<file path="src/rtl/dotm_pkg.sv">
// Shared types and helpers for the 8x8 dot-matrix frame controller.
// Geometry constants, row-select encoder and frame FSM states.
package dotm_pkg;

    localparam int ROWS  = 8;
    localparam int COLS  = 8;
    localparam int ROW_W = $clog2(ROWS);

    typedef logic [ROW_W-1:0] row_idx_t;
    typedef logic [COLS-1:0]  col_t;
    typedef logic [ROWS-1:0]  row_sel_t;

    typedef enum logic [1:0] {
        IDLE,
        PENDING,
        SWAP
    } frame_state_t;

    // Active-low one-hot row select; row 0 is the MSB.
    function automatic row_sel_t row_sel(input row_idx_t idx);
        row_sel_t top;
        top = row_sel_t'({1'b1, {(ROWS-1){1'b0}}});
        return ~(top >> idx);
    endfunction

endpackage

</file>
<file path="src/rtl/dot_matrix_row_scanner.sv">
// Row scan timing: dwell counter and row index for the dot matrix.
// Outputs describe the scan position the next clock edge will display.
//
// Ports:
//   clock_div   scan clock
//   reset       asynchronous, active-low
//   row_idx     row to be shown after the next edge
//   row_last    next edge shows the last dwell cycle of row 7
//   blank       next edge falls in the blanking part of the dwell
//   frame_start next edge shows the first cycle of row 0
module dot_matrix_row_scanner
    import dotm_pkg::*;
#(
    parameter int unsigned ROW_DWELL    = 1,
    parameter int unsigned BLANK_CYCLES = 0
) (
    input  logic     clock_div,
    input  logic     reset,
    output row_idx_t row_idx,
    output logic     row_last,
    output logic     blank,
    output logic     frame_start
);

    localparam logic [7:0] DWELL_LAST = 8'(ROW_DWELL - 1);
    localparam logic [8:0] BLANK_N    = 9'(BLANK_CYCLES);
    localparam row_idx_t   ROW_LAST   = row_idx_t'(ROWS - 1);

    logic [7:0] dwell;
    row_idx_t   row;

    always_ff @(posedge clock_div or negedge reset) begin
        if (!reset) begin
            dwell <= '0;
            row   <= '0;
        end else if (dwell == DWELL_LAST) begin
            dwell <= '0;
            row   <= row + 1'b1;
        end else begin
            dwell <= dwell + 1'b1;
        end
    end

    assign row_idx     = row;
    assign row_last    = (row == ROW_LAST) && (dwell == DWELL_LAST);
    // dwell < BLANK_CYCLES, written so a zero blank count stays well-formed
    assign blank       = ({1'b0, dwell} + 9'd1) <= BLANK_N;
    assign frame_start = (row == '0) && (dwell == '0);

endmodule

</file>
<file path="src/rtl/dot_matrix_frame_ctrl.sv">
// Double-buffered 8x8 dot-matrix frame controller.
// Back buffer is written by the host; front swaps only at frame boundaries.
//
// Ports:
//   clock_div   scan clock (already divided)
//   reset       asynchronous, active-low
//   wr_valid    host row write request
//   wr_ready    back buffer accepts writes (IDLE only)
//   wr_row      target row, 0 = top
//   wr_data     column pattern, bit7 = leftmost
//   commit      request back-to-front swap
//   commit_ack  pulse with the first row 0 of the new frame
//   frame_start pulse whenever row 0 is first driven
//   dot_row     active-low one-hot row select
//   dot_col     active-high column data
module dot_matrix_frame_ctrl
    import dotm_pkg::*;
#(
    parameter int unsigned ROW_DWELL    = 1,
    parameter int unsigned BLANK_CYCLES = 0
) (
    input  logic       clock_div,
    input  logic       reset,
    input  logic       wr_valid,
    output logic       wr_ready,
    input  logic [2:0] wr_row,
    input  logic [7:0] wr_data,
    input  logic       commit,
    output logic       commit_ack,
    output logic       frame_start,
    output logic [7:0] dot_row,
    output logic [7:0] dot_col
);

    col_t         back_buf  [ROWS];
    col_t         front_buf [ROWS];
    frame_state_t state;
    frame_state_t state_nxt;

    row_idx_t scan_row;
    logic     scan_last;
    logic     scan_blank;
    logic     scan_fs;

    logic wr_fire;
    col_t col_src;
    col_t col_nxt;

    dot_matrix_row_scanner #(
        .ROW_DWELL   (ROW_DWELL),
        .BLANK_CYCLES(BLANK_CYCLES)
    ) u_scan (
        .clock_div  (clock_div),
        .reset      (reset),
        .row_idx    (scan_row),
        .row_last   (scan_last),
        .blank      (scan_blank),
        .frame_start(scan_fs)
    );

    assign wr_fire = wr_valid && wr_ready;

    always_ff @(posedge clock_div or negedge reset) begin
        if (!reset) begin
            state <= IDLE;
        end else begin
            state <= state_nxt;
        end
    end

    // SWAP is entered while row 7's last dwell is on the display,
    // so the edge leaving SWAP is always the new frame's row 0.
    always_comb begin
        state_nxt = state;
        unique case (state)
            IDLE:    if (commit) state_nxt = PENDING;
            PENDING: if (scan_last) state_nxt = SWAP;
            SWAP:    state_nxt = IDLE;
            default: state_nxt = IDLE;
        endcase
    end

    // Row 0 of the new frame must show back data in the same
    // edge that copies back into front.
    always_comb begin
        col_src = front_buf[scan_row];
        if (state == SWAP) begin
            col_src = back_buf[scan_row];
        end
        col_nxt = scan_blank ? '0 : col_src;
    end

    always_ff @(posedge clock_div or negedge reset) begin
        if (!reset) begin
            for (int i = 0; i < ROWS; i++) begin
                back_buf[i]  <= '0;
                front_buf[i] <= '0;
            end
        end else begin
            if (wr_fire) begin
                back_buf[wr_row] <= wr_data;
            end
            if (state == SWAP) begin
                for (int i = 0; i < ROWS; i++) begin
                    front_buf[i] <= back_buf[i];
                end
            end
        end
    end

    always_ff @(posedge clock_div or negedge reset) begin
        if (!reset) begin
            dot_row     <= '0;
            dot_col     <= '0;
            frame_start <= 1'b0;
            commit_ack  <= 1'b0;
            wr_ready    <= 1'b0;
        end else begin
            dot_row     <= row_sel(scan_row);
            dot_col     <= col_nxt;
            frame_start <= scan_fs;
            commit_ack  <= (state == SWAP);
            wr_ready    <= (state_nxt == IDLE);
        end
    end

endmodule

</file>
<file path="config.mk">
export PLATFORM = ihp-sg13g2
export DESIGN_NAME = dot_matrix_frame_ctrl
export DESIGN_NICKNAME = d
export VERILOG_FILES = /design/src/rtl/dotm_pkg.sv /design/src/rtl/dot_matrix_row_scanner.sv /design/src/rtl/dot_matrix_frame_ctrl.sv
export SDC_FILE = /design/constraint.sdc
export NUM_CORES = 1
export LEC_CHECK = 0
export BUFFER_PORTS_ARGS = -buffer_cell sg13g2_buf_2
export CORE_MARGIN = 24
export CORE_UTILIZATION = 54
export CTS_CLUSTER_DIAMETER = 100
export DETAILED_ROUTE_END_ITERATION = 10
export GPL_TIMING_DRIVEN = 0
export PLACE_DENSITY = 0.75
export SLEW_MARGIN = 20
export SYNTH_ARGS = -nofsm -noshare
export SYNTH_HDL_FRONTEND = slang
export SYNTH_SLANG_ARGS = --single-unit
</file>
<file path="constraint.sdc">
create_clock -name clock_div -period 1.2 [get_ports clock_div]
set_clock_uncertainty 0.15 [all_clocks]
set_input_delay 0.18 -clock clock_div [delete_from_list [all_inputs] [get_ports clock_div]]
set_output_delay 0.18 -clock clock_div [all_outputs]
set_load 0.02 [all_outputs]
</file>
<file path="ihp-sg13g2_excerpts/config.mk">
# Some lines of ihp-sg13g2/config.mk
# The design's config.mk overrides what is set with ?=.
export DONT_USE_CELLS += \
sg13g2_lgcp_1 \
sg13g2_sighold \
sg13g2_slgcp_1 \
sg13g2_dfrbp_2
export IO_PLACER_V ?= Metal2
export IO_PLACER_H ?= Metal3
export MIN_ROUTING_LAYER    ?= Metal2
export MAX_ROUTING_LAYER    ?= Metal5
</file>
<file path="ihp-sg13g2_excerpts/tech.lef">
# Some lines of ihp-sg13g2/lef/sg13g2_tech.lef
LAYER Metal1
  TYPE ROUTING ;
  DIRECTION HORIZONTAL ;
  PITCH 0.42 ;
  WIDTH 0.16 ;
END Metal1
LAYER Metal2
  TYPE ROUTING ;
  DIRECTION VERTICAL ;
  PITCH 0.48 ;
  WIDTH 0.20 ;
END Metal2
LAYER Metal3
  TYPE ROUTING ;
  DIRECTION HORIZONTAL ;
  PITCH 0.42 ;
  WIDTH 0.20 ;
END Metal3
LAYER Metal4
  TYPE ROUTING ;
  DIRECTION VERTICAL ;
  PITCH 0.48 ;
  WIDTH 0.20 ;
END Metal4
LAYER Metal5
  TYPE ROUTING ;
  DIRECTION HORIZONTAL ;
  PITCH 0.42 ;
  WIDTH 0.20 ;
END Metal5
# Some lines of ihp-sg13g2/lef/sg13g2_stdcell.lef
SITE CoreSite
  CLASS CORE ;
  SIZE 0.48 BY 3.78 ;
END CoreSite
</file>
<file path="ihp-sg13g2_excerpts/setRC.tcl">
# Some lines of ihp-sg13g2/setRC.tcl
# kohm/um and pF/um, for estimates until the routed wires are extracted.
set_layer_rc -layer Metal2 -resistance 2.53519E-03 -capacitance 1.69121E-04
set_layer_rc -layer Metal3 -resistance 1.54329E-03 -capacitance 1.82832E-04
set_layer_rc -layer Metal4 -resistance 6.31424E-04 -capacitance 1.66454E-04
set_layer_rc -layer Metal5 -resistance 6.84051E-04 -capacitance 8.57431E-05
set_wire_rc -signal -resistance 2.07259E-03 -capacitance 1.73072E-04
set_wire_rc -clock -resistance 2.48603E-03 -capacitance 1.44812E-04
</file>
<file path="ihp-sg13g2_excerpts/cells.lib">
/* An excerpt, not the whole library; the values are those that the flow read. Cells: for some kinds
   of gate, the type with the most total area after synthesis (run 1). Some cells of the worst setup
   path after synthesis (run 1) are included. Delay tables are given for some arcs of that path, cut
   to the rows and columns near its slews and loads. Of an arc's conditions, only those that set its
   delay on the path are kept. Other cells, attributes and tables are omitted. */
/* ihp-sg13g2/lib/sg13g2_stdcell_typ_1p20V_25C.lib */
library (sg13g2_stdcell_typ_1p20V_25C) {
  delay_model : table_lookup;
  capacitive_load_unit (1,pf);
  leakage_power_unit : "1pW";
  time_unit : "1ns";
  voltage_unit : "1V";
  nom_temperature : 25;
  nom_voltage : 1.2;
  operating_conditions (sg13g2_stdcell_typ_1p20V_25C) {
    process : 1;
    temperature : 25;
    voltage : 1.2;
  }
  lu_table_template (TIMING_DELAY_7x7ds1) {
    variable_1 : input_net_transition;
    variable_2 : total_output_net_capacitance;
  }
  cell (sg13g2_buf_16) {
    area : 45.36;
    pin (X) {
      direction : "output";
      function : "A";
      timing () {
        related_pin : "A";
        timing_sense : positive_unate;
        timing_type : combinational;
        cell_rise (TIMING_DELAY_7x7ds1) {
          index_1 ("0.0186, 0.0966");
          index_2 ("0.001, 0.3744");
          values ( \
            "0.0559696, 0.129942", \
            "0.09361, 0.168776" \
          );
        }
      }
    }
    pin (A) {
      direction : "input";
      capacitance : 0.0170499;
      rise_capacitance : 0.0173358;
      fall_capacitance : 0.016764;
    }
  }
  cell (sg13g2_buf_8) {
    area : 23.5872;
    cell_leakage_power : 692.69;
    pin (X) {
      direction : "output";
      function : "A";
      timing () {
        related_pin : "A";
        timing_sense : positive_unate;
        timing_type : combinational;
        cell_rise (TIMING_DELAY_7x7ds1) {
          index_1 ("0.0186, 0.0966");
          index_2 ("0.001, 0.1872");
          values ( \
            "0.0558704, 0.128711", \
            "0.0936785, 0.167695" \
          );
        }
      }
    }
    pin (A) {
      direction : "input";
      capacitance : 0.00856578;
      rise_capacitance : 0.00870885;
      fall_capacitance : 0.00842272;
    }
  }
  cell (sg13g2_dfrbpq_1) {
    area : 48.9888;
    cell_leakage_power : 510.516;
    pin (Q) {
      direction : "output";
      function : "IQ";
      timing () {
        related_pin : "CLK";
        timing_sense : non_unate;
        timing_type : rising_edge;
        cell_rise (TIMING_DELAY_7x7ds1) {
          index_1 ("0.0186, 0.0966");
          index_2 ("0.001, 0.0234");
          values ( \
            "0.156312, 0.221556", \
            "0.193883, 0.259702" \
          );
        }
      }
    }
    pin (CLK) {
      direction : "input";
      capacitance : 0.00276968;
      rise_capacitance : 0.00296935;
      fall_capacitance : 0.00253673;
    }
    pin (D) {
      direction : "input";
      capacitance : 0.00141962;
      rise_capacitance : 0.00140953;
      fall_capacitance : 0.00142972;
    }
    pin (RESET_B) {
      direction : "input";
      capacitance : 0.00508666;
      rise_capacitance : 0.00509659;
      fall_capacitance : 0.00507838;
    }
    ff (IQ,IQN) {
      clear : "RESET_B'";
      clocked_on : "CLK";
      next_state : "D";
    }
  }
  cell (sg13g2_mux2_1) {
    area : 18.144;
    cell_leakage_power : 246.339;
    pin (X) {
      direction : "output";
      function : "(!S*A0)+(S*A1)";
      timing () {
        related_pin : "A1";
        timing_sense : positive_unate;
        timing_type : combinational;
        cell_fall (TIMING_DELAY_7x7ds1) {
          index_1 ("0.0186, 0.0966");
          index_2 ("0.001, 0.0234");
          values ( \
            "0.0969935, 0.171768", \
            "0.128675, 0.204437" \
          );
        }
      }
    }
    pin (A0) {
      direction : "input";
      capacitance : 0.00278055;
      rise_capacitance : 0.00282301;
      fall_capacitance : 0.00273808;
    }
    pin (A1) {
      direction : "input";
      capacitance : 0.00288461;
      rise_capacitance : 0.0029269;
      fall_capacitance : 0.00284232;
    }
    pin (S) {
      direction : "input";
      capacitance : 0.00505031;
      rise_capacitance : 0.00509659;
      fall_capacitance : 0.00500403;
    }
  }
  cell (sg13g2_mux4_1) {
    area : 38.1024;
    pin (X) {
      direction : "output";
      function : "(A0*(!S0*!S1))+(A1*(S0*!S1))+(A2*(!S0*S1))+(A3*(S0*S1))";
      timing () {
        related_pin : "S0";
        timing_sense : negative_unate;
        timing_type : combinational;
        when : "(A2 * !A3 * S1)";
        cell_fall (TIMING_DELAY_7x7ds1) {
          index_1 ("0.0186, 0.0966");
          index_2 ("0.001, 0.0234");
          values ( \
            "0.194835, 0.275779", \
            "0.234428, 0.315231" \
          );
        }
      }
    }
    pin (A0) {
      direction : "input";
      capacitance : 0.0027824;
      rise_capacitance : 0.00282588;
      fall_capacitance : 0.00273892;
    }
    pin (A1) {
      direction : "input";
      capacitance : 0.00275974;
      rise_capacitance : 0.00280055;
      fall_capacitance : 0.00271894;
    }
    pin (A2) {
      direction : "input";
      capacitance : 0.00278105;
      rise_capacitance : 0.0028228;
      fall_capacitance : 0.0027393;
    }
    pin (A3) {
      direction : "input";
      capacitance : 0.00284281;
      rise_capacitance : 0.00288339;
      fall_capacitance : 0.00280222;
    }
    pin (S0) {
      direction : "input";
      capacitance : 0.00824878;
      rise_capacitance : 0.00983066;
      fall_capacitance : 0.0066669;
    }
    pin (S1) {
      direction : "input";
      capacitance : 0.00501805;
      rise_capacitance : 0.0050733;
      fall_capacitance : 0.0049628;
    }
  }
}
</file>
==> Yosys cells after proc, flatten, opt, wreduce, memory -nomap -nowiden <==
Cells that the tools add are included.
{ "word_totals": {"register_bits": 160, "in_bits": 15, "latch_bits": 0, "memories": 0, "romBits": 0, "ram_bits": 0} }
{ "classes": {"n_lt_le_gt_ge": 4, "n_mux": 15, "n_bitwise": 3, "n_mul": 0, "div_mod_pow": 0, "reduce_logical": 8, "add_sub_neg": 3, "eq_ne": 3, "shift": 1} }
{ "ops": {"columns": ["op", "n"], "rows": [
  ["bitwise mux 64 bit", 1],
  ["two-way mux 8 bit", 8],
  ["binary-select mux 8 bit (select 3 bit)", 2],
  ["demux 8 bit (select 3 bit)", 1],
  ["adder 8 x 1 -> 9 bit (second input constant)", 1],
  ["less-or-equal comparator 9 x 1 -> 1 bit (second input constant)", 1],
  ["adder 8 x 1 -> 8 bit (second input constant)", 1],
  ["greater-or-equal comparator 4 bit (second input constant)", 2],
  ["zero test 8 bit", 1],
  ["inverter 3 -> 4 bit", 2],
  ["inverter 8 bit", 1],
  ["right shift 8 x 3 -> 8 bit (first input constant)", 1],
  ["logical AND 1 bit", 4],
  ["zero test 2 bit", 2],
  ["< comparator 4 x 1 -> 1 bit (second input constant)", 1],
  ["two-way mux 2 bit", 2],
  ["one-hot mux 2 bit (2 select lines)", 1],
  ["adder 3 x 1 -> 3 bit (second input constant)", 1],
  ["== test 3 bit (second input constant)", 1],
  ["zero test 3 bit", 1],
  ["== test 2 x 1 -> 1 bit (second input constant)", 1],
  ["== test 2 bit (second input constant)", 1]
]} }

==> Logic depth before layout (Yosys ltp) <==
Gate-level depths: netlist (run 1).
{ "depth": {"word_depth": 6, "depth_mapped": 5} }

==> Cells and area by module <==
A second synthesis (run 1) with hierarchy kept.
{ "hier_totals": {"cells_unflattened": 439, "area_unflattened_um2": 12363.3} }
{ "modules_own_cells": {"columns": ["module", "area_each_um2", "cells_per_inst", "instances"], "rows": [
  ["dot_matrix_frame_ctrl", 11499.7, 401, 1],
  ["dot_matrix_row_scanner", 863.7, 38, 1]
]} }

==> Least setup slack after synthesis (run 1) <==
No wires, ideal clock.
{ "synth_timing": {"path_kind": "register -> register", "start": "reg u_scan.row[0], in the netlist u_scan.row_idx[0]", "end": "reg dot_col[0]", "synth_period_minus_slack_ps": 1054, "slack_ps": 146, "stages_incl_launch_ff": 6, "required_ps": 928, "t_arrival_ps": 782, "setup_ps": 122, "path_cell_list": "dfrbpq_1 buf_8 buf_16 mux4_1 mux2_1 mux2_1"} }
{ "synth_via": {"elab_chain_cells": 6} }
{ "synth_lines": {"columns": ["element", "line_no", "source"], "rows": [
  ["start, declared", "dot_matrix_row_scanner.sv:30", "row_idx_t row;"],
  ["start signal, assigned", "dot_matrix_row_scanner.sv:38", "row <= row + 1'b1;"],
  ["inverter 3 -> 4 bit (not written as such) (*)", "dot_matrix_frame_ctrl.sv:86, dot_matrix_frame_ctrl.sv:88", null],
  ["binary-select mux 8 bit (select 3 bit) (on tied branches)", "dot_matrix_frame_ctrl.sv:86, dot_matrix_frame_ctrl.sv:88", null],
  ["two-way mux 8 bit (on tied branches) (2 in series)", "dot_matrix_frame_ctrl.sv:86, dot_matrix_frame_ctrl.sv:88", null],
  ["two-way mux 8 bit (*)", "dot_matrix_frame_ctrl.sv:87", "if (state == SWAP) begin"],
  ["two-way mux 8 bit (*)", "dot_matrix_frame_ctrl.sv:90", "col_nxt = scan_blank ? '0 : col_src;"],
  ["net col_nxt[0]", "dot_matrix_frame_ctrl.sv:47", "col_t col_nxt;"],
  ["end signal, assigned", "dot_matrix_frame_ctrl.sv:120", "dot_col <= col_nxt;"],
  ["end, declared", "dot_matrix_frame_ctrl.sv:32", "output logic [7:0] dot_col"]
]} }
Mark *: on every way through the listed nets, which the timed path passes. The rest lies on a longest branch. The select of a mux whose other input is x is not followed.
A chain may end at the register's enable or synchronous reset.

==> Worst setup path after layout (run 1) <==
{ "layout_timing": {"start": "reg u_scan.row[0], in the netlist u_scan.row_idx[0]", "end": "reg dot_col[7]"} }
Same word-level chain as after synthesis.

==> Cells and area after synthesis (run 1), for the excerpt's cell types <==
{ "synth_cell_usage": {"columns": ["lib_cell", "n", "area_um2"], "rows": [
  ["dfrbpq_1", 160, 7838.2],
  ["mux2_1", 152, 2757.9],
  ["mux4_1", 32, 1219.3],
  ["buf_8", 12, 283.0],
  ["buf_16", 3, 136.1],
  ["other types (20)", 80, 869.1],
  ["total", 439, 13103.6]
]} }

==> Cell delays on the worst setup path before layout (run 1) <==
No wires, ideal clock.
{ "synth_launch": {"path_kind": "register -> register", "launch_clk_at_ns": 0.0000} }
{ "synth_arcs": {"columns": ["lib_cell", "arc", "edge_in_out", "in_slew_ns", "output_load_pF", "cell_delay_ns"], "rows": [
  ["dfrbpq_1", "CLK -> Q", "rise -> rise", 0.0000, 0.0087, 0.1698],
  ["buf_8", "A -> X", "rise -> rise", 0.0467, 0.0657, 0.0950],
  ["buf_16", "A -> X", "rise -> rise", 0.0466, 0.0983, 0.0889],
  ["mux4_1", "S0 -> X", "rise -> fall", 0.0392, 0.0028, 0.2120],
  ["mux2_1", "A1 -> X", "fall -> fall", 0.0380, 0.0028, 0.1111],
  ["mux2_1", "A1 -> X", "fall -> fall", 0.0352, 0.0014, 0.1052]
]} }
{ "synth_capture": {"t_arrival_ns": 0.7818, "required_ns": 0.9282, "slack_ns": 0.1464} }

==> flow_summary_export.csv, run 1 <==
group,metric,value,unit
run_status,status,"complete, but fails checks",
run_status,failed_checks,"fanout limit, setup timing",
clocking,path_clk_slew,0.03,ns
detailed_routing,routed_via_density,6.93,
power,power.density_cell_area,931,mW/mm2
logic_synthesis,synthesis.area_per_instance,29.8,um2
power,combinational_share_of_power,5.9,%
die,coreArea,0.0235,mm2
power,pwr-share-seq,56.1,%
clocking,ctsHtreeMaxLevel,5,
logic_synthesis,synth_commonest_cells,"160 x sg13g2_dfrbpq_1, 152 x sg13g2_mux2_1, 32 x sg13g2_mux4_1",
die,floorplan.die.height,204,um
worst_setup_path,arrival,1.33,ns
cells_and_area,nets,597,
global_routing,grt.total_usage,7.54,%
cells_and_area,layoutNonFillerInstCount,580,
die,nWellTaps,0,
timing,maxSlewViolCount,0,
die,placementRows,40,
detailed_routing,remaining_number_of_nets_flagged_by_the_antenna_check_after_routing,0,
timing,final_hold_viol_count,0,
logic_synthesis,synth_top_area_share,59.8,%
detailed_routing,finalWirelength,23300,um
placement,numPortBuffers,25,
worst_hold_path,hold_path.class,"input port to register",
power,power.internal,12.6,mW
global_routing,grt_pass1_wl,34900,um
worst_setup_path,timing.critical_path.required,1.30,ns
die,fp.dieArea,0.0415,mm2
detailed_routing,drt-initial-drc-count,147,
timing,finalCritPeriodShare,103,%
placement,dp_hpwl,15900,um
detailed_routing,remaining_drc_errors,0,
global_routing,initial_antenna_violation_count,0,
logic_synthesis,ys_ff_latch,160,
cells_and_area,antennaDiodeCount,0,
worst_setup_path,timing.critical_path.slowest_stage_cell,"sg13g2_mux4_1",
power,netSwitchingPower,2.36,mW
timing,setup_viol,7,
worst_setup_path,crit_path_cell_trace,"buf_8 > buf_16 > buf_16 > buf_8 > mux4_1 > mux2_1 > mux2_1",
cells_and_area,fillers,922,
power,p_leak,631,nW
worst_setup_path,reg2reg_to,"dot_col[7]",
timing,period_minus_slack,1.23,ns
logic_synthesis,yosysMostFrequentCell,"sg13g2_dfrbpq_1",
clocking,numClockSinks,160,
worst_hold_path,timing.hold.worst.start,"wr_row[2]",
global_routing,globalRoute.totalOverflow,0,
cells_and_area,finish.utilization,68.5,%
worst_setup_path,r2r_setup_slack,-0.03,ns
die,num_io_pins,34,
worst_setup_path,reg2reg_depth,7,
timing,grt_setup_unrepaired,"yes",
logic_synthesis,post_synth_inst_count,439,
timing,relative_slew_slack,90.0,%
logic_synthesis,yosys_cell_types,25,
worst_setup_path,crit_path_start_kind,"register",
worst_setup_path,cp_capture_type,"register",
cells_and_area,area_growth_from_synthesis_to_layout,22.9,%
worst_setup_path,crit-reg2reg-launch,"u_scan.row_idx[0]",
clocking,clock_latency,0.37,ns
clocking,clock_tree_from_tritoncts,"built",
global_routing,grt_max_degree,17,
die,initial_core_util,55.7,%
worst_hold_path,hold_depth,4,
clocking,cts_made_buffers,49,
worst_setup_path,critPathBufInv,4,
timing,tightestPinTransition,0.251,ns
detailed_routing,routed-via-count,4021,
timing,number_of_max_fanout_violations_in_the_final_report,1,
placement,placed_cell_count,510,
timing,timing.fmax,812,MHz
power,p_clk_share,38.0,%
power,total_power,15.0,mW
worst_setup_path,worst-setup-path-type,"register to register",
die,floorplan.die.width,204,um
global_routing,first_global_vias,4453,
logic_synthesis,synthDominantAreaCellType,"sg13g2_dfrbpq_1",
timing,final.setup.tns,-0.106,ns
detailed_routing,routedWlPerCell,40.2,um
logic_synthesis,synth.cell_area,0.0131,mm2
power,vdd_ir_drop_max,8.53,mV
logic_synthesis,synth_top_cells_by_area,"sg13g2_dfrbpq_1 60%, sg13g2_mux2_1 21%, sg13g2_mux4_1 9.3%",
clocking,cts.root.buffer_cell,"sg13g2_buf_8",
power,p_sw_share,15.7,%
worst_setup_path,critical_path_peak_fanout,8,
logic_synthesis,synth_fp_nets,454,
timing,setup_ws,-0.0321,ns
logic_synthesis,synth-main-ff-cell,"sg13g2_dfrbpq_1",
worst_setup_path,critical-path-top-delay-family,"multiplexers",
logic_synthesis,ys_warns,1,
worst_hold_path,whs_endpoint,"back_buf[58]",
cells_and_area,post_route_cells_drive_above_1_share,24.3,%
clocking,clock_path_buffers,3,
detailed_routing,drt_pass1_iterations,4,
job,max_cap_violations,0,
logic_synthesis,ys_seq_area_share,59.8,%
worst_setup_path,critical-path-max-stage-delay,0.21,ns
placement,final_replace_weighted_congestion,0.493,
## worst max-delay path by stage
stage	to	slack, ns	from	cells after the start
6_report	dot_col[7]	-0.03	u_scan.row_idx[0]	7
5_1_grt	dot_col[0]	-0.1	u_scan.row_idx[0]	6
4_1_cts	dot_col[2]	-0.05	u_scan.row_idx[0]	6
3_5_place_dp	front_buf[0]	-0.88	state[0]	8
3_3_place_gp	front_buf[4]	-1.24	reset	1
2_1_floorplan	dot_col[0]	0.15	u_scan.row_idx[0]	5
## state kept, by name (all words and copies together), names as in the netlist
signal,cells
back_buf,64
state,2
commit_ack,1
frame_start,1
front_buf,64
dot_col,8
u_scan.row_idx,3
wr_ready,1
dot_row,8
u_scan.dwell,8
## metal layers
layer / vias up / track usage [%] / wire length [um]
Metal2: 1934 / 18.9 / 13300
Metal5: - / 0 / 0
Metal1: 2059 / - / -
Metal3: 28 / 12.0 / 9870
Metal4: 0 / 0.0844 / 203
## layout by cell type (no fill, tap or decap), types with 2 or more instances in the layout
cell,count
sg13g2_nand3b_1,3
sg13g2_dfrbpq_1,156
sg13g2_dlygate4sd3_1,9
sg13g2_xnor2_1,8
sg13g2_nand2b_1,5
sg13g2_inv_1,3
sg13g2_nor3_2,2
sg13g2_nand3_1,5
sg13g2_buf_2,33
sg13g2_buf_8,46
sg13g2_xor2_1,2
sg13g2_nor4_2,3
sg13g2_buf_16,36
sg13g2_buf_4,15
sg13g2_mux4_1,32
sg13g2_nand2_1,6
sg13g2_dfrbpq_2,4
sg13g2_buf_1,41
sg13g2_mux2_1,152
sg13g2_nor2_1,11
sg13g2_nand4_1,2
## layout make-up
| class | count | area (um2) | area share, % |
|---|---|---|---|
| Clock buffer | 49 | 1500 | 9.34 |
| Buffer | 38 | 842 | 5.23 |
| Timing Repair Buffer | 93 | 1330 | 8.28 |
| Multi-Input combinational cell | 237 | 4560 | 28.3 |
| Sequential cell | 160 | 7850 | 48.7 |
| Inverter | 3 | 16.3 | 0.101 |
## power by group through the flow
stage | Combinational, mW | Sequential, mW | Clock [mW]
2_1_floorplan | 0.610 | 8.36 | 0
3_3_place_gp | 0.810 | 8.45 | 0
3_5_place_dp | 0.859 | 8.44 | 0
4_1_cts | 0.885 | 8.39 | 5.71
5_1_grt | 0.957 | 8.46 | 5.95
6_report | 0.888 | 8.40 | 5.70
## metrics by stage
| stage | hold slack, ns | setup WS [ns] | area, um2 |
|---|---|---|---|
| floorplan | 0.113 | 0.146 | 13100 |
| global placement | 0.126 | -1.24 | 13300 |
| detailed placement | 0.137 | -0.884 | 13700 |
| CTS | 0.0444 | -0.0469 | 16100 |
| global route | 0.0425 | -0.0989 | 16100 |
| finish | 0.0595 | -0.0321 | 16100 |
## worst register-to-register path: stages, from the launching register on
cell	delay [ns]
sg13g2_dfrbpq_2	0.19
sg13g2_buf_8	0.09
sg13g2_buf_16	0.08
sg13g2_buf_16	0.08
sg13g2_buf_8	0.07
sg13g2_mux4_1	0.22
sg13g2_mux2_1	0.12
sg13g2_mux2_1	0.11
## cells by family after synthesis
family | count (synthesis) | share of synthesized area [%]
DFF | 160 | 59.8
xor gates and xnor gates | 10 | 1.11
and+or+nand+nor | 41 | 3.18
AOI/OAI and AO/OA | 2 | 0.138
muxes | 184 | 30.4
buffers and inverters | 42 | 5.40
## what timing repair did
item	4_1_cts	5_1_grt
setup buffers	10	4
pin swaps	0	2
hold buffers	9	0
endpoints found under the hold margin	65	0
setup endpoints to repair	74	98
gates resized for setup	68	5
No activity file was read; power rests on OpenSTA's default activity.
==> inputs of run 2 (changes only) <==
--- a/config.mk
+++ b/config.mk
@@ -5,13 +5,15 @@
 export SDC_FILE = /design/constraint.sdc
 export NUM_CORES = 1
 export LEC_CHECK = 0
+export ABC_AREA = 1
 export BUFFER_PORTS_ARGS = -buffer_cell sg13g2_buf_2
 export CORE_MARGIN = 24
 export CORE_UTILIZATION = 54
 export CTS_CLUSTER_DIAMETER = 100
 export DETAILED_ROUTE_END_ITERATION = 10
+export GPL_ROUTABILITY_DRIVEN = 0
 export GPL_TIMING_DRIVEN = 0
-export PLACE_DENSITY = 0.75
+export PLACE_DENSITY = 0.74
 export SLEW_MARGIN = 20
 export SYNTH_ARGS = -nofsm -noshare
 export SYNTH_HDL_FRONTEND = slang
==> flow_summary_export.csv, run 2 <==
group,metric,value,unit
placement,placed_cell_count,875,
worst_setup_path,crit_path_start_kind,"register",
logic_synthesis,ys_warns,1,
detailed_routing,top_layer,"Metal5",
logic_synthesis,ys_seq_area_share,58.5,%
detailed_routing,routed_via_density,6.62,
logic_synthesis,synthesis.area_per_instance,17.3,um2
worst_setup_path,critical_path_peak_fanout,8,
power,power.density_cell_area,879,mW/mm2
worst_setup_path,arrival,1.39,ns
timing,final_hold_viol_count,0,
logic_synthesis,ys_ff_latch,160,
die,placementRows,41,
die,initial_core_util,55.0,%
logic_synthesis,synth_top_cells_by_area,"sg13g2_dfrbpq_1 58%, sg13g2_nand2_1 7.7%, sg13g2_nor2_1 5.3%",
timing,finalCritPeriodShare,108,%
power,p_leak,617,nW
detailed_routing,detail_route.wirelength.metal2,15400,um
global_routing,first_global_vias,6421,
worst_setup_path,timing.critical_path.required,1.30,ns
detailed_routing,remaining_drc_errors,0,
timing,maxSlewViolCount,0,
logic_synthesis,synth-main-ff-cell,"sg13g2_dfrbpq_1",
cells_and_area,layoutNonFillerInstCount,966,
placement,numPortBuffers,33,
cells_and_area,nets,983,
timing,final.setup.tns,-0.324,ns
worst_setup_path,crit-reg2reg-launch,"u_scan.row_idx[0]",
detailed_routing,metal4WireLength,2910,um
timing,setup_viol,7,
run_status,failed_checks,"fanout limit, setup timing",
detailed_routing,finalWirelength,32700,um
timing,worst_hold_slack,0.00263,ns
detailed_routing,routedWlPerCell,33.8,um
cells_and_area,post_route_cells_drive_above_1_share,27.3,%
timing,number_of_max_fanout_violations_in_the_final_report,1,
die,floorplan.die.height,206,um
timing,period_minus_slack,1.29,ns
global_routing,grt.total_usage,10.0,%
timing,grt_setup_unrepaired,"yes",
timing,setup_ws,-0.0940,ns
logic_synthesis,synth_fp_nets,792,
timing,relative_slew_slack,88.7,%
job,max_cap_violations,0,
detailed_routing,drt-initial-drc-count,473,
worst_setup_path,reg2reg_depth,10,
clocking,numClockSinks,160,
die,num_io_pins,34,
die,nWellTaps,0,
placement,dp_hpwl,22200,um
clocking,clock_tree_from_tritoncts,"built",
global_routing,globalRoute.totalOverflow,0,
worst_hold_path,hold_path.class,"input port to register",
cells_and_area,mostFrequentLayoutCells,"157 x sg13g2_dfrbpq_1, 128 x sg13g2_nand2_1, 77 x sg13g2_nor2_1",
cells_and_area,antennaDiodeCount,0,
detailed_routing,metal3_length,14300,um
cells_and_area,reg_top3,"back_buf: 64 flops, front_buf: 64 flops",
die,coreArea,0.0244,mm2
die,floorplan.die.width,206,um
clocking,cts_made_buffers,49,
clocking,path_clk_slew,0.03,ns
global_routing,grt_max_degree,17,
clocking,clock_latency,0.37,ns
logic_synthesis,yosysMostFrequentCell,"sg13g2_dfrbpq_1",
cells_and_area,most_common_cell_after_layout_fill_and_taps_aside,"sg13g2_dfrbpq_1",
worst_hold_path,timing.hold.worst.start,"wr_data[5]",
cells_and_area,area_growth_from_synthesis_to_layout,27.7,%
global_routing,initial_antenna_violation_count,0,
worst_setup_path,worst-setup-path-type,"register to register",
detailed_routing,drt_pass1_iterations,5,
logic_synthesis,synth_commonest_cells,"160 x sg13g2_dfrbpq_1, 142 x sg13g2_nand2_1, 97 x sg13g2_nor2_1",
timing,tightestPinTransition,0.284,ns
run_status,status,"complete, but fails checks",
logic_synthesis,synth.cell_area,0.0134,mm2
timing,timing.fmax,773,MHz
logic_synthesis,yosys_cell_types,23,
worst_setup_path,cp_capture_type,"register",
die,fp.dieArea,0.0423,mm2
power,vdd_ir_drop_max,7.90,mV
clocking,ctsHtreeMaxLevel,5,
logic_synthesis,post_synth_inst_count,777,
worst_setup_path,reg2reg_to,"dot_col[5]",
worst_hold_path,whs_endpoint,"back_buf[5]",
worst_hold_path,hold_depth,3,
clocking,cts.root.buffer_cell,"sg13g2_buf_8",
global_routing,grt_pass1_wl,46800,um
placement,detailedPlace.worstSlack,-0.599,ns
logic_synthesis,synth_top_area_share,58.5,%
detailed_routing,routed-via-count,6392,
worst_setup_path,r2r_setup_slack,-0.09,ns
detailed_routing,remaining_number_of_nets_flagged_by_the_antenna_check_after_routing,0,
logic_synthesis,synthDominantAreaCellType,"sg13g2_dfrbpq_1",
clocking,clock_path_buffers,3,
cells_and_area,fillers,1026,
## run 2: final cells by class
class	instances	area, um2	area share, %
sequential	160	7840	45.8
buffer	33	564	3.30
clock buffer	49	1500	8.79
timing repair buffer	144	1900	11.1
inverter	53	323	1.89
multi-input combinational	527	4980	29.1
## run 2: through the flow
stage	utilization, %	total power, mW	area, um2
after floorplan	-	8.85	13400
after global placement	56.2	9.21	13700
after detailed placement	58.1	9.25	14200
after CTS	68.1	15.0	16600
after global routing	70.2	15.4	17100
final	70.2	15.0	17100
## run 2: what timing repair did
action | 4_1_cts | 5_1_grt
pin swaps | 34 | 37
setup buffers | 32 | 15
endpoints found under the hold margin | 13 | 0
gates cloned | 0 | 0
hold buffers | 3 | 0
gates resized for setup | 112 | 84
endpoints found under the setup margin | 128 | 115
## run 2: worst max path at each step
| stage | from | to | slack, ns | depth (start not counted) |
|---|---|---|---|---|
| after global routing | u_scan.row_idx[0] | dot_col[5] | -0.18 | 10 |
| final | u_scan.row_idx[0] | dot_col[5] | -0.09 | 10 |
| after detailed placement | u_scan.row_idx[0] | dot_col[2] | -0.60 | 10 |
| after global placement | reset | back_buf[1] | -1.25 | 1 |
| after CTS | u_scan.row_idx[0] | dot_col[1] | -0.12 | 10 |
| after floorplan | u_scan.row_idx[0] | dot_col[3] | 0.10 | 8 |
## run 2: worst max-delay path: stages, from the launching register on
cell and delay, ns:
sg13g2_dfrbpq_2 0.21, sg13g2_buf_16 0.09, sg13g2_nor2_2 0.10, sg13g2_buf_2 0.13
sg13g2_inv_4 0.04, sg13g2_buf_8 0.09, sg13g2_nor2_1 0.07, sg13g2_nor2_1 0.05
sg13g2_nand2_1 0.06, sg13g2_nand3_1 0.12, sg13g2_nand2_1 0.06
## run 2: cells by family (layout without fill, tap and decap cells)
logic type | after synthesis | count (layout) | synth area share [%]
AO/OA/AOI/OAI | 124 | 124 | 8.46
AND/OR/NAND/NOR | 364 | 364 | 21.8
flip-flops | 160 | 160 | 58.5
XOR/XNOR | 7 | 7 | 0.758
buffers and inverters | 90 | 279 | 6.16
multiplexers | 32 | 32 | 4.33
## run 2: power by group
group | total, mW | switching [mW] | internal [mW]
Combinational | 0.923 | 0.504 | 0.419
Clock | 5.73 | 1.78 | 3.95
Sequential | 8.40 | 0.320 | 8.07
Total | 15.0 | 2.60 | 12.4
## run 2: per-layer routing
layer   global-route usage, %  vias up
Metal1                      -     3037
Metal2                   23.8     3007
Metal3                   16.2      338
Metal4                   1.02       10
Metal5                      0        -
==> inputs of run 3 (changes only) <==
--- a/config.mk
+++ b/config.mk
@@ -9,12 +9,14 @@
 export BUFFER_PORTS_ARGS = -buffer_cell sg13g2_buf_2
 export CORE_MARGIN = 24
 export CORE_UTILIZATION = 54
+export CTS_BUF_LIST = sg13g2_buf_2 sg13g2_buf_4 sg13g2_buf_8
 export CTS_CLUSTER_DIAMETER = 100
 export DETAILED_ROUTE_END_ITERATION = 10
 export GPL_ROUTABILITY_DRIVEN = 0
 export GPL_TIMING_DRIVEN = 0
-export PLACE_DENSITY = 0.74
+export PLACE_DENSITY = 0.75
 export SLEW_MARGIN = 20
 export SYNTH_ARGS = -nofsm -noshare
 export SYNTH_HDL_FRONTEND = slang
+export SYNTH_HIERARCHICAL = 1
 export SYNTH_SLANG_ARGS = --single-unit
==> flow_summary_export.csv, run 3 <==
group,metric,value,unit
die,floorplan.die.width,203,um
worst_hold_path,hold_path.class,"input port to register",
worst_setup_path,arrival,1.49,ns
timing,number_of_max_fanout_violations_in_the_final_report,1,
cells_and_area,fillers,855,
die,initial_core_util,55.4,%
clocking,path_clk_slew,0.03,ns
logic_synthesis,synth_commonest_cells,"218 x sg13g2_nand2_1, 160 x sg13g2_dfrbpq_1, 88 x sg13g2_o21ai_1",
timing,setup_ws,-0.250,ns
timing,final_hold_viol_count,0,
clocking,clock_latency,0.31,ns
cells_and_area,most_common_cell_after_layout_fill_and_taps_aside,"sg13g2_nand2_1",
worst_setup_path,cp_capture_type,"register",
worst_setup_path,critical_path_peak_fanout,8,
cells_and_area,antennaDiodeCount,0,
placement,dp_hpwl,20200,um
die,floorplan.die.height,203,um
logic_synthesis,ys_seq_area_share,60.4,%
timing,timing.fmax,690,MHz
detailed_routing,finalWirelength,35700,um
logic_synthesis,synth_top_area_share,60.4,%
detailed_routing,drt-initial-drc-count,846,
timing,relative_slew_slack,88.5,%
cells_and_area,area.sequential,0.00785,mm2
power,power.density_cell_area,804,mW/mm2
run_status,status,"complete, but fails checks",
logic_synthesis,synth.cell_area,0.0130,mm2
clocking,clock_tree_from_tritoncts,"built",
die,placementRows,40,
timing,maxSlewViolCount,0,
power,p_leak,570,nW
logic_synthesis,synthDominantAreaCellType,"sg13g2_dfrbpq_1",
cells_and_area,post_route_cells_drive_above_1_share,26.2,%
clocking,cts.root.buffer_cell,"sg13g2_buf_8",
placement,numPortBuffers,33,
detailed_routing,routedWlPerCell,37.1,um
cells_and_area,nets,980,
global_routing,globalRoute.totalOverflow,0,
logic_synthesis,yosysMostFrequentCell,"sg13g2_nand2_1",
logic_synthesis,yosys_cell_types,28,
clocking,numClockSinks,160,
cells_and_area,reg_top3,"back_buf: 64 flops, front_buf: 64 flops",
worst_setup_path,worst-setup-path-type,"register to register",
timing,setup_viol,35,
logic_synthesis,synthesis.area_per_instance,17.5,um2
timing,tightestPinTransition,0.289,ns
run_status,failed_checks,"fanout limit, setup timing",
logic_synthesis,ys_ff_latch,160,
global_routing,grt_pass1_wl,47200,um
detailed_routing,drt_pass1_iterations,5,
global_routing,grt_max_degree,17,
timing,finalCritPeriodShare,121,%
timing,final.setup.tns,-3.11,ns
die,fp.dieArea,0.0412,mm2
worst_setup_path,crit_path_start_kind,"register",
detailed_routing,routed-via-count,6914,
logic_synthesis,synth-main-ff-cell,"sg13g2_dfrbpq_1",
die,num_io_pins,34,
cells_and_area,mostFrequentLayoutCells,"188 x sg13g2_nand2_1, 154 x sg13g2_dfrbpq_1, 92 x sg13g2_buf_1",
die,coreArea,0.0234,mm2
clocking,ctsHtreeMaxLevel,5,
timing,grt_setup_unrepaired,"yes",
cells_and_area,area_growth_from_synthesis_to_layout,32.8,%
detailed_routing,routed_via_density,7.18,
logic_synthesis,synth_top_cells_by_area,"sg13g2_dfrbpq_1 60%, sg13g2_nand2_1 12%, sg13g2_o21ai_1 6.2%",
die,nWellTaps,0,
job,max_cap_violations,0,
power,vdd_ir_drop_max,14.9,mV
timing,period_minus_slack,1.45,ns
global_routing,first_global_vias,6347,
global_routing,initial_antenna_violation_count,0,
clocking,cts_made_buffers,49,
cells_and_area,final_design_area_no_fill,0.0172,mm2
worst_setup_path,timing.critical_path.required,1.24,ns
placement,dpl-instance-area,0.0137,mm2
logic_synthesis,ys_warns,4,
clocking,clock_path_buffers,3,
logic_synthesis,post_synth_inst_count,740,
global_routing,grt.total_usage,10.1,%
detailed_routing,remaining_number_of_nets_flagged_by_the_antenna_check_after_routing,0,
cells_and_area,multiInputGateArea,0.00461,mm2
detailed_routing,remaining_drc_errors,0,
power,total_power,13.9,mW
logic_synthesis,synth_fp_nets,755,
-- run 3: cell count changes in the layout (fill, tap and decap cells not counted), sizes merged, moves of 2 or more --
cell and change:
nand2 +61, nor2 -61, buf +34, o21ai +20
a21oi -17, nor2b -16, inv -10, mux2 -10
nand3 -8, a22oi +3, dlygate4sd3 -2
-- run 3: cells by family after synthesis --
| kind of cell | share of synthesized area (%) |
|---|---|
| and+or+nand+nor | 20.8 |
| muxes | 3.08 |
| other | 0.0559 |
| buffers and inverters | 5.86 |
| AOI/OAI and AO/OA | 9.29 |
| DFF | 60.4 |
| xor gates and xnor gates | 0.559 |
-- run 3: routing by layer --
| metal | vias up | routed length, um | GRT usage [%] |
|---|---|---|---|
| Metal1 | 3000 | - | - |
| Metal2 | 3286 | 16500 | 25.5 |
| Metal3 | 610 | 14200 | 15.4 |
| Metal4 | 18 | 4800 | 0.764 |
| Metal5 | - | 142 | 0 |
-- run 3: repair_timing --
item                                    in CTS  in global routing
endpoints found under the setup margin     131                 92
setup buffers                               48                 35
endpoints found under the hold margin        2                  0
pin swaps                                   38                 43
resized for setup                          170                 68
hold buffers                                 1                  0
-- run 3: final timing paths --
check	endpoint	cells past startpoint	from	slack (ns)
max	dot_col[2]	10	state[1]	-0.25
min	back_buf[53]	3	wr_data[5]	0.08
max reg2reg	dot_col[2]	10	state[1]	-0.25
min reg2reg	u_scan/dwell[0]	1	u_scan/dwell[0]	0.14
max in group asynchronous	front_buf[56]	5	reset	0.04
min in group asynchronous	front_buf[57]	3	reset	0.22
-- run 3: final cells by class --
type / count / area share, %
buffer: 32 / 4.71
clock buffer: 49 / 6.70
inverter: 43 / 1.62
multi-input combinational: 501 / 26.8
sequential: 160 / 45.5
tie: 1 / 0.0421
timing repair buffer: 177 / 14.6
-- run 3: power by group --
| group | internal [mW] | switching, mW |
|---|---|---|
| clock | 2.99 | 1.64 |
| sequential | 8.04 | 0.269 |
| combinational | 0.362 | 0.563 |
-- run 3: stage by stage --
step / utilization [%] / setup slack [ns] / hold WS (ns) / instances
floorplan: - / 0.114 / 0.110 / 740
global route: 73.5 / -0.327 / 0.0581 / 963
global placement: 56.6 / -1.27 / 0.126 / 773
detailed placement: 58.6 / -0.828 / 0.129 / 837
finish: 73.5 / -0.250 / 0.0802 / 963
CTS: 70.4 / -0.107 / 0.0443 / 933
-- run 3: worst max-delay path: stages (launching register included) --
cell and delay [ns]:
sg13g2_dfrbpq_2 0.19, sg13g2_buf_8 0.08, sg13g2_nand2_2 0.10, sg13g2_buf_8 0.12
sg13g2_buf_8 0.09, sg13g2_buf_16 0.08, sg13g2_nand2_1 0.05, sg13g2_nand2_1 0.10
sg13g2_a21oi_1 0.12, sg13g2_nand3_1 0.14, sg13g2_nor2b_1 0.11
